===== config.mk =====
export PLATFORM = asap7
export DESIGN_NAME = key_packet_assembler_flat
export DESIGN_NICKNAME = d
export VERILOG_FILES = /design/src/rtl/key_packet_assembler_if.sv /design/src/rtl/key_packet_assembler.sv /design/src/flat_wrapper.sv
export SDC_FILE = /design/constraint.sdc
export NUM_CORES = 1
export LEC_CHECK = 0
export ABC_CLOCK_PERIOD_IN_PS = 240
export BUFFER_PORTS_ARGS = -buffer_cell BUFx2_ASAP7_75t_R
export CORE_ASPECT_RATIO = 1.25
export CORE_MARGIN = 1.2
export CORE_UTILIZATION = 30
export CORNER = BC
export DETAILED_ROUTE_END_ITERATION = 10
export GPL_ROUTABILITY_DRIVEN = 0
export HOLD_SLACK_MARGIN = 15.0
export PLACE_DENSITY = 0.48
export SLEW_MARGIN = 10
export SYNTH_ARGS = -nofsm -noshare
export SYNTH_HDL_FRONTEND = slang
export SYNTH_SLANG_ARGS = --single-unit

===== constraint.sdc =====
# times in ps, capacitances in fF
create_clock -name clk -period 240 [get_ports clk]
set_clock_uncertainty 20 [all_clocks]
set_input_delay 36 -clock clk [delete_from_list [all_inputs] [get_ports clk]]
set_output_delay 36 -clock clk [all_outputs]
set_load 2 [all_outputs]

===== src/rtl/key_packet_assembler_if.sv =====
// Packet handshake bundle between the key assembler and the buffer stage.
interface key_packet_assembler_if;
    logic [3:0] pkt_o;
    logic       pkt_valid_o;
    logic       pkt_ready_i;

    modport master (
        output pkt_o,
        output pkt_valid_o,
        input  pkt_ready_i
    );

    modport slave (
        input  pkt_o,
        input  pkt_valid_o,
        output pkt_ready_i
    );
endinterface


===== src/rtl/key_packet_assembler.sv =====
// Debounced pushbutton front-end assembling 4-bit {dest, payload} packets.
// Optional macro KEY_PKT_AUTO_REARM_EN: re-enter COLLECT after each handshake.
module key_packet_assembler #(
    parameter int DEBOUNCE_CYCLES = 16,
    parameter int TIMEOUT_CYCLES  = 1024,
    parameter int PKT_BITS        = 4
) (
    input  logic                          clk,
    input  logic                          rst_n,
    input  logic                          start,
    input  logic                          key1,
    input  logic                          key2,
    key_packet_assembler_if.master        pkt,
    output logic                          busy_o,
    output logic [2:0]                    bit_cnt_o,
    output logic                          err_o
);

    localparam int DW = $clog2(DEBOUNCE_CYCLES + 1);
    localparam int TW = $clog2(TIMEOUT_CYCLES);

    typedef enum logic [1:0] {
        IDLE,
        COLLECT,
        HOLD
    } state_t;

    state_t                state;
    logic [2:0]            raw;
    logic [2:0]            sync1;
    logic [2:0]            sync2;
    logic [2:0]            db;
    logic [2:0]            db_q;
    logic [DW-1:0]         dcnt [3];
    logic [PKT_BITS-1:0]   shreg;
    logic [TW-1:0]         tcnt;
    logic [2:0]            ev;
    logic                  start_ev;
    logic                  k1_ev;
    logic                  k2_ev;
    logic                  key_ev;
    logic                  conflict;
    logic                  accept;
    logic [PKT_BITS-1:0]   next_shreg;

    // Index 0 = start, 1 = key1, 2 = key2
    assign raw = {key2, key1, start};

    always_ff @(posedge clk) begin
        if (!rst_n) begin
            sync1 <= '0;
            sync2 <= '0;
            db    <= '0;
            db_q  <= '0;
            for (int i = 0; i < 3; i++) begin
                dcnt[i] <= '0;
            end
        end else begin
            sync1 <= raw;
            sync2 <= sync1;
            db_q  <= db;
            for (int i = 0; i < 3; i++) begin
                if (sync2[i] != db[i]) begin
                    if (dcnt[i] == DW'(DEBOUNCE_CYCLES - 1)) begin
                        db[i]   <= sync2[i];
                        dcnt[i] <= '0;
                    end else begin
                        dcnt[i] <= dcnt[i] + 1'b1;
                    end
                end else begin
                    dcnt[i] <= '0;
                end
            end
        end
    end

    assign ev       = db & ~db_q;
    assign start_ev = ev[0];
    assign k1_ev    = ev[1];
    assign k2_ev    = ev[2];
    assign key_ev   = k1_ev | k2_ev;
    // A key press is only trusted while the other key is released
    assign conflict = (k1_ev & k2_ev) |
                      (k1_ev & db[2]) |
                      (k2_ev & db[1]);
    assign accept   = key_ev & ~conflict;
    assign next_shreg = {shreg[PKT_BITS-2:0], k1_ev};

    always_ff @(posedge clk) begin
        if (!rst_n) begin
            state           <= IDLE;
            shreg           <= '0;
            tcnt            <= '0;
            bit_cnt_o       <= '0;
            busy_o          <= 1'b0;
            err_o           <= 1'b0;
            pkt.pkt_o       <= '0;
            pkt.pkt_valid_o <= 1'b0;
        end else begin
            err_o <= 1'b0;
            unique case (state)
                IDLE: begin
                    if (start_ev) begin
                        state     <= COLLECT;
                        busy_o    <= 1'b1;
                        shreg     <= '0;
                        bit_cnt_o <= '0;
                        tcnt      <= '0;
                    end
                end
                COLLECT: begin
                    if (start_ev) begin
                        shreg     <= '0;
                        bit_cnt_o <= '0;
                        tcnt      <= '0;
                    end else if (accept) begin
                        shreg     <= next_shreg;
                        bit_cnt_o <= bit_cnt_o + 3'd1;
                        tcnt      <= '0;
                        if (bit_cnt_o == 3'(PKT_BITS - 1)) begin
                            pkt.pkt_o       <= next_shreg;
                            pkt.pkt_valid_o <= 1'b1;
                            state           <= HOLD;
                        end
                    end else begin
                        if (key_ev) begin
                            err_o <= 1'b1;
                        end
                        if (tcnt == TW'(TIMEOUT_CYCLES - 1)) begin
                            err_o     <= 1'b1;
                            state     <= IDLE;
                            busy_o    <= 1'b0;
                            bit_cnt_o <= '0;
                            tcnt      <= '0;
                        end else begin
                            tcnt <= tcnt + 1'b1;
                        end
                    end
                end
                HOLD: begin
                    if (pkt.pkt_valid_o && pkt.pkt_ready_i) begin
                        pkt.pkt_valid_o <= 1'b0;
                        bit_cnt_o       <= '0;
`ifdef KEY_PKT_AUTO_REARM_EN
                        state <= COLLECT;
                        shreg <= '0;
                        tcnt  <= '0;
`else
                        state  <= IDLE;
                        busy_o <= 1'b0;
`endif
                    end
                end
                default: begin
                    state  <= IDLE;
                    busy_o <= 1'b0;
                end
            endcase
        end
    end

endmodule


===== src/flat_wrapper.sv =====
// flat-port wrapper written by rule: the top's interface ports become plain ports
module key_packet_assembler_flat 
#(
    parameter int DEBOUNCE_CYCLES = 16,
    parameter int TIMEOUT_CYCLES  = 1024,
    parameter int PKT_BITS        = 4
)
  (clk, rst_n, start, key1, key2, busy_o, bit_cnt_o, err_o, pkt_pkt_o, pkt_pkt_valid_o, pkt_pkt_ready_i);
  key_packet_assembler_if pkt_i ();
  input  logic clk;
  input  logic rst_n;
  input  logic start;
  input  logic key1;
  input  logic key2;
  output logic busy_o;
  output logic [2:0] bit_cnt_o;
  output logic err_o;
  output wire logic [$bits(pkt_i.pkt_o)-1:0] pkt_pkt_o;
  output wire logic [$bits(pkt_i.pkt_valid_o)-1:0] pkt_pkt_valid_o;
  input wire logic [$bits(pkt_i.pkt_ready_i)-1:0] pkt_pkt_ready_i;
  assign pkt_pkt_o = pkt_i.pkt_o;
  assign pkt_pkt_valid_o = pkt_i.pkt_valid_o;
  assign pkt_i.pkt_ready_i = pkt_pkt_ready_i;
  key_packet_assembler #(.DEBOUNCE_CYCLES(DEBOUNCE_CYCLES), .TIMEOUT_CYCLES(TIMEOUT_CYCLES), .PKT_BITS(PKT_BITS)) u_core (.clk(clk), .rst_n(rst_n), .start(start), .key1(key1), .key2(key2), .pkt(pkt_i), .busy_o(busy_o), .bit_cnt_o(bit_cnt_o), .err_o(err_o));
endmodule

==> impl_metrics.py, run 1 <==
metrics = {
    "pwr": {
        "p_leak_uw": 0.0241,
        "swShare_pct": 21.6,
        "clockPowerShare_pct": 35.6,
        "switching_power_uw": 116,
        "p_int_uw": 422,
        "seqPwrFrac_pct": 60.9,
        "p_per_area_nw_per_um2": 14300,
        "irDropWorstVdd_mv": 4.05,
        "comb_power_share_pct": 3.6,
    },
    "logic_synthesis": {
        "synth_seq_cells": 52,
        "synth_compound_area_share_pct": 17.6,
        "ys_seq_area_share_pct": 47.0,
        "synth_top_cell_area_share_pct": 47.0,
        "netlist_instances": 239,
        "synth_comb_area_leader": "simple AND/OR/NAND/NOR gates",
        "synth_cell_types": 25,
        "synthesis.area_um2": 32.3,
        "synth_nets": 245,
        "synth_simple_gate_area_share_pct": 26.1,
        "synth_fa_ha_area_share_pct": 0,
        "synth-xor-area-share_pct": 3.98,
        "synthTopCellsByArea": "DFFHQNx1, AND3x1, OA21x2",
        "avgSynthCellArea_um2": 0.135,
        "ys.warnings.count": 1,
        "synth_largest_area_cell": "DFFHQNx1",
    },
    "worst_setup_path": {
        "cp-end-kind": "flip-flop",
        "worstSetupStartpointType": "flip-flop",
        "path_cells": "OR4x1 > OR4x1 > AND4x2 > OA21x2 > OA211x2",
        "critPathKind": "reg2reg",
        "path_common_cell": "OR4x1",
        "cp.required_ps": 265,
        "slowest_stage": "DFFHQNx1",
        "arrival_ps": 240,
        "crit_fanout": 7,
        "max_stage_delay_ps": 47,
    },
    "placement": {
        "post-dp-hpwl_um": 382,
        "dp_slack_ps": 19.5,
        "io_buffers": 15,
        "placed_area_um2": 35.8,
    },
    "detailed_routing": {
        "drtAntennaViolNets": 0,
        "drc_errors": 0,
        "avgViaCountPerCell": 5.76,
        "first_pass_iters": 4,
        "wl_m3_um": 262,
        "m2_length_um": 223,
        "drtIter0Drc": 66,
        "vias": 2068,
        "m4RoutedLength_um": 26,
        "wl_um": 531,
        "wl_per_cell_um": 1.48,
    },
    "final_layout": {
        "antenna_cells": 0,
        "synthToLayoutAreaGrowth_pct": 16.9,
        "final-seq-area_um2": 15.2,
        "drive_above_1_share_pct": 39.3,
        "design_area_um2": 37.7,
        "fillerInstances": 513,
        "multiInputGateArea_um2": 15.4,
        "nNetsFinal": 280,
        "utilization_pct": 36.2,
    },
    "global_routing": {
        "grt_use_total_pct": 4.22,
        "grt_overflow": 0,
        "grt_max_degree": 16,
        "grt_pass1_vias": 1993,
        "grt_pass1_wl_um": 898,
    },
    "clock_network": {
        "ctsLongestPathBuffers": 2,
        "clkSlewWorstSetupHoldPaths_ps": 22,
        "cts.sink_count": 52,
        "cts_resized": 0,
        "root_buffer": "BUFx4",
        "clk_latency_ps": 44,
        "cts_tree": "done",
        "cts_made_buffers": 5,
        "htree_levels": 2,
    },
    "die": {
        "io_pins": 16,
        "core_area_um2": 104,
        "start_util_pct": 31.0,
        "std_cell_rows": 42,
        "die_x_um": 11.7,
        "die_h_um": 14.0,
        "die-area_um2": 163,
    },
    "timing": {
        "maxSlewHeadroom_pct": 86.6,
        "setup_viol_count_final": 0,
        "max_freq_mhz": 4660,
        "fin_crit_ps": 215,
        "drv_slew": 0,
        "fin_setup_tns_ps": 0,
        "worst_slack_ps": 25.3,
        "rsz0062_at_grt": "no",
        "worst_slew_pin_slew_ps": 42.7,
        "finalCritPeriodShare_pct": 89.4,
        "finalHoldViolations": 0,
    },
    "min_path": {
        "hold_class": "reg2reg",
    },
    "run": {
        "cap_violations": 0,
    },
    "status": {
        "status": "completed",
    },
}
final timing paths:
check	from	endpoint	slack, ps	cells after the start
max	u_core.tcnt[2]	u_core.tcnt[7]	25	5
max reg2reg	u_core.tcnt[2]	u_core.tcnt[7]	25	5
min reg2reg	u_core.sync1[1]	u_core.sync2[1]	14	1
min	u_core.sync1[1]	u_core.sync2[1]	14	1
metal layers:
layer  vias up  track usage, %  share of wire, %
M5           0            1.66               3.4
M4          15            1.50               4.9
M2        1092            8.99                42
M6           0               0                 0
M7           -               0                 0
M1         884               -                 -
M3          77            8.44                49
sequential cells by signal, indices dropped and copies added, names as in the netlist:
register	cells
u_core.dcnt	15
u_core.bit_cnt_o	3
u_core.busy_o	1
u_core.state	2
u_core.pkt.pkt_valid_o	1
u_core.shreg	3
u_core.db	3
u_core.sync2	3
u_core.sync1	3
u_core.pkt.pkt_o	4
u_core.err_o	1
u_core.tcnt	10
u_core.db_q	3
through the flow:
stage	hold slack, ps	power [uW]	std cells
after floorplan	12.7	352	239
after global placement	13.3	356	337
after detailed placement	13.7	355	337
after CTS	15.0	544	359
after global routing	15.4	553	359
final	14.1	538	359
cells by family after synthesis:
kind of cell / after synthesis
AOI/OAI and AO/OA: 51
xor gates and xnor gates: 8
buffers and inverters: 34
DFF: 52
and+or+nand+nor: 94
power by group through the flow:
stage / clock (uW) / sequential [uW] / combinational (uW)
after floorplan: 0 / 341 / 11.1
after global placement: 0 / 341 / 14.3
after detailed placement: 0 / 341 / 14.2
after CTS: 196 / 328 / 19.5
after global routing: 204 / 328 / 20.6
final: 192 / 328 / 19.2
critical path, delay by kind of cell, from the launching register on:
| kind | cells | cell delay, ps |
|---|---|---|
| compound gates | 2 | 53 |
| flops | 1 | 47 |
| simple gates | 3 | 95 |
cell type report:
type / instances / share of cell area (%)
clock buffer: 7 / 2.17
tap: 84 / 6.50
timing repair buffer: 35 / 7.00
sequential: 52 / 40.2
clock inverter: 1 / 0.193
multi-input combinational: 153 / 40.8
inverter: 27 / 3.13
Yosys cell counts:
cell,count
AND3x1,29
NOR2x1,8
AO221x1,2
DFFHQNx1,52
AO32x1,1
OR3x1,10
XOR2x2,8
AND2x2,19
OA211x2,11
AO21x1,4
AOI211x1,1
OA21x2,20
OR2x2,5
NAND2x1,12
OR5x1,1
INVx1,27
BUFx2,6
OR4x2,1
AND4x2,1
AOI21x1,3
BUFx3,1
AND4x1,2
OR4x1,6
AO22x1,1
OAI21x1,8
cells in the final DEF (no fill, tap or decap), types with 3 or more instances in the layout:
cell,count
DFFHQNx1,52
OR3x1,10
AOI21x1,3
BUFx4,5
AO21x1,4
AND3x1,29
OR4x1,6
NAND2x1,12
AND2x2,19
NOR2x1,8
OR2x2,5
INVx1,27
OAI21x1,8
BUFx2,30
OA21x2,20
BUFx3,6
XOR2x2,8
OA211x2,11
repair_timing:
action	CTS	global route
endpoints found under the hold margin	15	0
hold buffers	14	0
setup buffers	0	0
Note: power is estimated with default switching activity, not from simulation.
==> inputs of run 2 (changes only) <==
ABC_AREA = 1   (was unset)
==> run 2 against run 1 <==
Compared with the run above:
- global-route usage is 0.068 points higher
- total power is 3.2% higher
- register-to-register slack worse by 5 ps
- routed wire length is 9.0% higher
- final cell count is 17% higher
- die area is 11% higher
- sequential share of layout area is 4.6 points lower
- cell area is 13% higher
- critical path type unchanged
==> impl_metrics.py, run 2 <==
metrics = {
    "detailed_routing": {
        "wl_um": 579,
        "drtIter0Drc": 28,
        "wl_m3_um": 284,
        "drtAntennaViolNets": 0,
        "vias": 2224,
        "m4RoutedLength_um": 20,
        "drc_errors": 0,
        "m2_length_um": 258,
        "first_pass_iters": 2,
        "wl_per_cell_um": 1.38,
        "avgViaCountPerCell": 5.31,
    },
    "final_layout": {
        "fillerInstances": 602,
        "final_common_cell": "DFFHQNx1",
        "reg_top3": "u_core.dcnt x15, u_core.tcnt x10, u_core.pkt.pkt_o x4",
        "nNetsFinal": 334,
        "multiInputGateArea_um2": 18.4,
        "synthToLayoutAreaGrowth_pct": 16.6,
        "design_area_um2": 42.5,
        "final-seq-area_um2": 15.2,
        "drive_above_1_share_pct": 28.3,
        "fin_cells": 419,
        "antenna_cells": 0,
        "largest_reg_flops": 15,
        "top_register": "u_core.dcnt",
        "layout_common_cells": "DFFHQNx1, INVx1, NOR2x1, BUFx2, NAND2x1",
    },
    "die": {
        "start_util_pct": 30.7,
        "core_area_um2": 119,
        "die_x_um": 12.3,
        "io_pins": 16,
        "die-area_um2": 181,
        "std_cell_rows": 45,
        "die_h_um": 14.7,
    },
    "timing": {
        "finalCritPeriodShare_pct": 91.3,
        "finalHoldViolations": 0,
        "holdWs_ps": 14.6,
        "fin_crit_ps": 219,
        "rsz0062_at_grt": "no",
        "max_freq_mhz": 4560,
        "drv_slew": 0,
        "maxSlewHeadroom_pct": 81.3,
        "worst_slew_pin_slew_ps": 59.9,
        "fin_setup_tns_ps": 0,
        "setup_viol_count_final": 0,
        "worst_slack_ps": 20.8,
    },
    "logic_synthesis": {
        "netlist_instances": 289,
        "synth_top_cell_area_share_pct": 41.6,
        "yosysMostFrequentCell": "DFFHQNx1",
        "synth-xor-area-share_pct": 2.64,
        "ys.warnings.count": 1,
        "synth_cell_types": 28,
        "synth_comb_area_leader": "simple AND/OR/NAND/NOR gates",
        "synthTopCellsByArea": "DFFHQNx1, NOR2x1, AOI21x1",
        "ys.flop_type": "DFFHQNx1",
        "synth_seq_cells": 52,
        "synthTopCellsByCount": "DFFHQNx1, INVx1, NOR2x1",
        "avgSynthCellArea_um2": 0.126,
        "synth_largest_area_cell": "DFFHQNx1",
        "synth_nets": 295,
        "synth_compound_area_share_pct": 16.8,
        "synthArstFlopShare_pct": 0,
        "synth_simple_gate_area_share_pct": 31.1,
        "synth_fa_ha_area_share_pct": 0,
        "ys_seq_area_share_pct": 41.6,
        "synthesis.area_um2": 36.5,
    },
    "clock_network": {
        "cts_resized": 0,
        "cts_made_buffers": 5,
        "root_buffer": "BUFx4",
        "cts_tree": "done",
        "clkSlewWorstSetupHoldPaths_ps": 24,
        "htree_levels": 2,
        "cts_setup_buffers": 0,
        "ctsLongestPathBuffers": 2,
        "clk_latency_ps": 45,
        "cts.sink_count": 52,
    },
    "status": {
        "status": "completed",
    },
    "global_routing": {
        "grt_use_total_pct": 4.29,
        "grt_overflow": 0,
        "grt_pass1_wl_um": 992,
        "grt_max_degree": 18,
        "grt_pass1_vias": 2185,
    },
    "worst_setup_path": {
        "worstSetupStartpointType": "flip-flop",
        "cpLargestDelayFamily": "simple AND/OR/NAND/NOR gates",
        "max_stage_delay_ps": 57,
        "critPathKind": "reg2reg",
        "cp.required_ps": 257,
        "slowest_stage": "DFFHQNx1",
        "path_buf_inv": 1,
        "crit_fanout": 9,
        "cp-end-kind": "flip-flop",
        "arrival_ps": 237,
        "path_cells": "INVx1 > NAND2x1 > AOI21x1 > NAND2x1 > NOR2x2 > AOI21x1 > OA21x2",
    },
    "pwr": {
        "clockPowerShare_pct": 36.7,
        "seqPwrFrac_pct": 59.0,
        "p_leak_uw": 0.0251,
        "p_per_area_nw_per_um2": 13100,
        "switching_power_uw": 132,
        "comb_power_share_pct": 4.3,
        "irDropWorstVdd_mv": 3.64,
        "p_int_uw": 424,
        "swShare_pct": 23.7,
    },
    "placement": {
        "placedCellCount": 395,
        "post-dp-hpwl_um": 446,
        "io_buffers": 15,
        "dp_slack_ps": 21.7,
        "placed_area_um2": 40.2,
    },
    "run": {
        "cap_violations": 0,
    },
    "min_path": {
        "hold_class": "reg2reg",
    },
}
-- run 2: changes by cell type in the layout (fill, tap and decap cells not counted), sizes merged, moves of 5 or more --
cell and change:
OA211 -10, AND3 -15, OA21 -9, NOR2 +40, OR3 -10, INV +23
OR4 -5, AOI21 +17, NAND2 +17
-- run 2: power by group through the flow --
| stage | Clock [uW] | Combinational, uW | Sequential, uW |
|---|---|---|---|
| finish | 204 | 23.8 | 328 |
| global route | 219 | 25.4 | 328 |
| CTS | 212 | 24.2 | 328 |
| detailed placement | 0 | 18.4 | 341 |
| global placement | 0 | 18.3 | 341 |
| floorplan | 0 | 13.9 | 341 |
-- run 2: final cells by class --
type	count	area share, %
Sequential cell	52	35.7
Clock buffer	6	1.75
Clock inverter	2	0.994
Timing Repair Buffer	38	6.75
Inverter	50	5.31
Tap cell	90	6.17
Multi-Input combinational cell	181	43.4
-- run 2: per-stage QoR --
stage | power, uW | utilization, %
floorplan | 355 | -
global placement | 359 | 33.8
detailed placement | 360 | 33.8
CTS | 564 | 35.8
global route | 573 | 35.8
finish | 556 | 35.8
-- run 2: timing repair --
item	in CTS	in global routing
setup endpoints to repair	0	0
hold endpoints to repair	12	0
hold buffers	16	0
-- run 2: path summary, 6_finish.rpt --
kind,from,end,slack (ps),depth (start not counted)
setup reg to reg,u_core.db[1],u_core.pkt.pkt_o[3],21,7
setup / recovery,u_core.db[1],u_core.pkt.pkt_o[3],21,7
hold reg to reg,u_core.sync1[2],u_core.sync2[2],15,1
hold / removal,u_core.sync1[2],u_core.sync2[2],15,1
-- run 2: cell families (layout without fill, tap and decap cells) --
group	Yosys count	count (layout)
AO/OA/AOI/OAI	55	55
XOR/XNOR	6	6
buffers and inverters	56	96
flip-flops	52	52
AND/OR/NAND/NOR	120	120
-- run 2: metal layers --
metal	vias to the layer above	part of all wire [%]	GRT usage, %
M1	973	-	-
M2	1194	45	9.56
M3	42	49	8.49
M4	15	3.5	1.30
M5	0	2.8	1.51
M6	0	0	0
M7	-	0	0
